===== src/rtl/svo_openldi_ser.sv =====
// OpenLDI / FPD-Link transmitter core: packs RGB + de/vs/hs into 7-bit lane words
// and shifts them out MSB first on the 7x bit clock, with one clock lane per link.
module svo_openldi_ser #(
    parameter int COLOR_BITS = 6,
    parameter int MAPPING    = 0,
    parameter int PIXELS     = 1,
    localparam int LANES     = (COLOR_BITS == 8) ? 4 : 3
) (
    input  logic                           clk,
    input  logic                           reset,
    input  logic                           in_valid,
    output logic                           in_ready,
    input  logic                           in_de,
    input  logic                           in_vs,
    input  logic                           in_hs,
    input  logic [PIXELS*3*COLOR_BITS-1:0] in_rgb,
    output logic [PIXELS*LANES-1:0]        lane_out,
    output logic [PIXELS-1:0]              clk_out,
    output logic                           underflow
);

    localparam int NLANE = PIXELS * LANES;
    localparam int NW    = NLANE * 7;
    localparam logic [6:0] CLK_PATTERN = 7'b1100011;

    logic [2:0]       phase;
    logic [2:0]       bit_sel;
    logic [NW-1:0]    word;
    logic [NW-1:0]    word_packed;
    logic [NW-1:0]    word_blank;
    logic [NLANE-1:0] lane_next;
    logic             last_vs;
    logic             last_hs;

    // Components arrive zero-extended to 8 bits; in 6-bit mode only [5:0] matter.
    function automatic logic [6:0] pack_lane(input logic [7:0] r, input logic [7:0] g,
                                             input logic [7:0] b, input logic de,
                                             input logic vs, input logic hs, input int lane);
        logic [5:0] r6, g6, b6;
        logic [1:0] rx, gx, bx;
        logic [6:0] lw;
        if (COLOR_BITS == 8 && MAPPING == 1) begin
            r6 = r[7:2]; g6 = g[7:2]; b6 = b[7:2];
            rx = r[1:0]; gx = g[1:0]; bx = b[1:0];
        end else begin
            r6 = r[5:0]; g6 = g[5:0]; b6 = b[5:0];
            rx = r[7:6]; gx = g[7:6]; bx = b[7:6];
        end
        case (lane)
            0:       lw = {g6[0], r6};
            1:       lw = {b6[1:0], g6[5:1]};
            2:       lw = {de, vs, hs, b6[5:2]};
            default: lw = {1'b0, bx, gx, rx};
        endcase
        return lw;
    endfunction

    always_comb begin
        word_packed = '0;
        word_blank  = '0;
        for (int p = 0; p < PIXELS; p++) begin
            for (int l = 0; l < LANES; l++) begin
                word_packed[(p*LANES+l)*7 +: 7] = pack_lane(
                    8'(in_rgb[p*3*COLOR_BITS +: COLOR_BITS]),
                    8'(in_rgb[p*3*COLOR_BITS+COLOR_BITS +: COLOR_BITS]),
                    8'(in_rgb[p*3*COLOR_BITS+2*COLOR_BITS +: COLOR_BITS]),
                    in_de, in_vs, in_hs, l);
                word_blank[(p*LANES+l)*7 +: 7] = pack_lane(
                    8'h00, 8'h00, 8'h00, 1'b0, last_vs, last_hs, l);
            end
        end
    end

    assign in_ready = (phase == 3'd6);
    assign bit_sel  = 3'd6 - phase;

    always_comb begin
        lane_next = '0;
        for (int i = 0; i < NLANE; i++) begin
            lane_next[i] = word[i*7 + int'(bit_sel)];
        end
    end

    always_ff @(posedge clk or posedge reset) begin
        if (reset) begin
            phase     <= 3'd0;
            word      <= '0;
            last_vs   <= 1'b0;
            last_hs   <= 1'b0;
            lane_out  <= '0;
            clk_out   <= '0;
            underflow <= 1'b0;
        end else begin
            phase     <= (phase == 3'd6) ? 3'd0 : phase + 3'd1;
            lane_out  <= lane_next;
            clk_out   <= {PIXELS{CLK_PATTERN[bit_sel]}};
            underflow <= 1'b0;
            // Word boundary: take the new beat, or repeat blanking with held syncs.
            if (phase == 3'd6) begin
                if (in_valid) begin
                    word    <= word_packed;
                    last_vs <= in_vs;
                    last_hs <= in_hs;
                end else begin
                    word      <= word_blank;
                    underflow <= 1'b1;
                end
            end
        end
    end

endmodule


===== config.mk =====
export PLATFORM = asap7
export DESIGN_NAME = svo_openldi_ser
export DESIGN_NICKNAME = d
export VERILOG_FILES = /design/src/rtl/svo_openldi_ser.sv
export SDC_FILE = /design/constraint.sdc
export NUM_CORES = 1
export LEC_CHECK = 0
export ABC_AREA = 1
export BUFFER_PORTS_ARGS = -buffer_cell BUFx2_ASAP7_75t_R
export CAP_MARGIN = 20
export CORE_ASPECT_RATIO = 0.5
export CORE_UTILIZATION = 50
export CORNER = TC
export CTS_CLUSTER_SIZE = 8
export DETAILED_ROUTE_END_ITERATION = 7
export PLACE_DENSITY = 0.74
export SLEW_MARGIN = 20
export SYNTH_ARGS = -nofsm -noshare
export SYNTH_HDL_FRONTEND = slang
export SYNTH_SLANG_ARGS = --single-unit

===== constraint.sdc =====
# times in ps, capacitances in fF
create_clock -name clk -period 319 [get_ports clk]
set_clock_uncertainty 20 [all_clocks]
set_input_delay 31.9 -clock clk [delete_from_list [all_inputs] [get_ports clk]]
set_output_delay 31.9 -clock clk [all_outputs]
set_load 5 [all_outputs]

======== Word-level counts from Yosys, hierarchy flattened ========
Memories as Yosys holds them, arrays and structs flattened. A register that Yosys moved wholly into a read port is not among the register bits.
Index checks and enable logic that the tools add are counted.
word-level totals
  register bits after elaboration ......... 30
  ROM bits ................................ 8
  input port bits ......................... 24
  word-level logic and storage cells ...... 28
  memories kept ........................... 1
cells by class
  $add $sub $neg .......................... 4
  $lt $le $gt $ge ......................... 3
  equality and inequality tests ........... 1
  multiplexer cells ....................... 12
  reduce and logical (&&, ||, !) cells .... 1
memory list
  name             words  bits a word  read ports  clocked after memory_dff  write ports  RTL line  RTL
  (no name shown)  8      1            1           1                         0            96        clk_out <= {PIXELS{CLK_PATTERN[bit_sel]}};
operators by type and width
  operator                                                              count
  21-bit 2-to-1 mux                                                     1
  1-bit binary-select mux with 5-bit select                             2
  1-bit 2-to-1 mux                                                      7
  3-bit by 6-bit < comparator with 1-bit output, second input constant  1
  4-bit by 6-bit < comparator with 1-bit output, second input constant  1
  5-bit by 6-bit < comparator with 1-bit output, second input constant  1
  4-bit by 3-bit adder with 5-bit output, first input constant          1
  3-bit by 3-bit adder with 4-bit output, first input constant          1
  3-bit by 1-bit adder with 3-bit output, second input constant         1
  1-bit binary-select mux with 3-bit select                             1
  3-bit equality test, second input constant                            1
  3-bit 2-to-1 mux                                                      1
  3-bit subtractor, first input constant                                1
  2-bit AND reduction                                                   1

======== Longest topological paths before layout ========
  depth in word-level cells ............... 5
  gate-level depth with buffers ........... 8
  mapped depth without buffers ............ 7

======== Worst setup path after synthesis ========
OpenSTA, ideal clock, no wires.
  kind .................................... register to register
  from .................................... register phase[1]
  to ...................................... register last_vs
  setup time .............................. 18.7 ps
  data arrival time ....................... 207.1 ps
  path slack .............................. 73.2 ps
  cell stages (with the launch flop) ...... 6
  path buffers ............................ 1
  period minus slack after synthesis ...... 245.8 ps
  cell sequence ........................... DFFASRHQNx1 INVx3 AND3x4 BUFx12f AND3x1 AO21x2
on the way
  word-level cells in the longest chain between the ends .. 2
ends and longest elaborated chain
  item                                  RTL line  RTL
  start: declaration                    26        logic [2:0] phase;
  start signal: assignment              94        phase <= (phase == 3'd6) ? 3'd0 : phase + 3'd1;
  3-bit equality test                   -
  via in_ready                          12        output logic in_ready,
  2-bit AND reduction (no source line)  -
  end signal: assignment                102       last_vs <= in_vs;
  end: declaration                      32        logic last_vs;
The timed path passes the listed nets, and every way through them passes these cells.
A chain may end at the register's enable or synchronous reset.

======== Worst setup path in the final report ========
  from .................................... register phase[0]
  to ...................................... output in_ready
on the way
  word-level cells in the longest chain between the ends .. 1
ends and longest elaborated chain
  item                 RTL line  RTL
  3-bit equality test  74        assign in_ready = (phase == 3'd6);
  end: declaration     12
No other way between the ends.

==> impl_metrics.toml <==
[clock_network]
post-cts-setup-buffer-count = 0
clk_path_buf_depth = 2
cts_max_level = 2
postCtsResizedCells = 0
clock_latency_ps = 50
holdBufCountCts = 42
clock-sinks = 31
cts_tree = "done"
numCtsBuffers = 5
cts_root_buf = "BUFx2"
clk_pin_slew_ps = 29

[power]
switching_share_pct = 27.99
max-vdd-ir-drop_mv = 2.830
p_sw_uw = 56.05
p_leak_nw = 20.92
p_seq_share_pct = 44.1
internal-power_uw = 144.2
power.density_nw_per_um2 = 6600
clkPwrFrac_pct = 38.8
comb_power_share_pct = 17.1
total_power_uw = 200.2

[synthesis]
synthXorXnorAreaFrac_pct = 0
syn_area_um2 = 22.66
yosysSeqAreaShare_pct = 51.87
yosys.area.top_type = "DFFASRHQNx1"
synthAdderAreaFrac_pct = 0
postSynthAreaPerCell_um2 = 0.1552
ys_seq_elements = 31
syn_inst = 146
synth_cell_types = 25
synth_compound_area_share_pct = 22.46
synth_comb_area_leader = "compound AO/OA/AOI/OAI gates"
ys_warn_count = 1
synthSimpleGateAreaFrac_pct = 14.35
yosysTopAreaCellShare_pct = 51.87
synthTopCellsByArea = "DFFASRHQNx1 52%, AO22x2 12%, INVx1 5.8%"

[setup_path]
startpoint_type = "flop"
critPathMaxFanout = 12
cp_data_arrival_time_ps = 256
cp_data_required_time_ps = 267
critPathKind = "reg -> out"
ff2ff_setup_slack_ps = 36
endpoint_kind = "primary output"

[cells_and_area]
utilization_pct = 69.95
drive_gt1_share_pct = 44.66
layout_common_cells = "77 x BUFx2, 31 x DFFASRHQNx1, 31 x TIEHIx1"
fin_nets = 276
final_area_um2 = 30.34
instances_no_fill = 287
fill_cells = 239
area_growth_syn_to_layout_pct = 33.91
antennaDiodeCount = 0
final_common_cell = "BUFx2"

[grt]
grt_pass1_vias = 1621
overflow = 0
grt_usage_pct = 7.475
grt_first_pass_wirelength_um = 729
grt_start_max_net_pins = 20

[route]
via_per_inst = 5.941
route.detailed.drc = 0
wl_per_cell_um = 1.516
first_iter_violations = 64
drt-total-wl_um = 435
antenna_left = 0
dr.pass1.iters = 3
vias = 1705

[sta]
slew_headroom_pct = 60.98
tightest_slew_ps = 124.9
finalSetupViolations = 0
rsz0062_at_grt = "no"
fin_tns_setup_ps = 0
final.period_utilization_pct = 96.60
timing.fmax_mhz = 3245
hold_viol = 0
worst_slack_ps = 10.86
slew_violations = 0
hold_ws_ps = 2.467
period_minus_slack_ps = 308.1

[die]
rows = 17
io_pins = 30
die_w_um = 11.52
start_util_pct = 52.23
fp.coreArea_um2 = 43.38
die_h_um = 6.760
die_area_um2 = 77.87

[place]
placed_cell_area_um2 = 26.49
place.gp.congestion = 0.5359
pre_cts_slack_ps = 36.84
dp_cells = 237
io_buffers = 29
dp_hpwl_um = 316.9

[worst_hold_path]
timing.hold.worst.class = "in -> async"

[flow_run]
cap_violations = 0

[run_status]
status = "completed"
-- worst paths after layout --
kind                           from  cells after the start     endpoint
hold / removal                reset                      3      word[2]
setup / recovery           phase[0]                      2     in_ready
hold reg to reg             word[2]                      2      word[2]
setup reg to reg           phase[0]                      5  lane_out[0]
min in group clk           in_valid                      4    underflow
max in group asynchronous     reset                      4     word[10]
-- synthesized netlist by cell type (all sizes together) --
library cell   n
INV           35
DFFASRHQN     31
AO22          23
NOR2          14
AND3           9
AO21           8
NAND2          8
BUF            5
OAI21          3
OR3            3
AOI21          2
AOI22          2
AND2           1
AOI211         1
TIEHI          1
-- layout make-up --
class / instances / area [um^2] / share of cell area (%)
Sequential cell: 31 / 11.75 / 38.73
Multi-Input combinational cell: 74 / 8.340 / 27.49
Timing Repair Buffer: 74 / 5.438 / 17.92
Inverter: 35 / 1.677 / 5.526
Tie cell: 31 / 1.356 / 4.469
Tap cell: 34 / 0.9914 / 3.268
Clock buffer: 8 / 0.7873 / 2.595
-- cells by family (layout without fill, tap and decap cells) --
| kind of cell | after synthesis | count (layout) |
|---|---|---|
| flip-flops | 31 | 31 |
| other | 1 | 31 |
| AND/OR/NAND/NOR | 35 | 35 |
| buffers and inverters | 40 | 117 |
| AO/OA/AOI/OAI | 39 | 39 |
-- sequential cells by signal (all words and copies together), names as in the netlist --
signal,cells
last_hs,1
word,21
underflow,1
clk_out,1
phase,3
lane_out,3
last_vs,1
-- power by group through the flow --
stage / sequential, mW / combinational, mW / clock [mW]
3_3_place_gp: 0.0908 / 0.0253 / 0
2_1_floorplan: 0.0905 / 0.0177 / 0
6_report: 0.0884 / 0.0342 / 0.0776
4_1_cts: 0.0884 / 0.0340 / 0.0778
5_1_grt: 0.0885 / 0.0361 / 0.0818
3_5_place_dp: 0.0909 / 0.0255 / 0
-- metal layers --
| metal | routed length (um) | up-vias | share of wire (%) | track usage [%] |
|---|---|---|---|---|
| M1 | - | 654 | - | - |
| M7 | 0 | - | 0 | 0 |
| M2 | 179 | 914 | 41 | 17.85 |
| M6 | 0 | 0 | 0 | 0 |
| M4 | 49 | 17 | 11 | 2.847 |
| M5 | 15 | 0 | 3.4 | 2.406 |
| M3 | 191 | 120 | 44 | 13.63 |
-- worst max-delay path, cell delays in order, from the launching register on --
cell and delay [ps]:
DFFASRHQNx1 104, AND3x4 65, BUFx2 35
No activity file was read; power rests on OpenSTA's default activity.
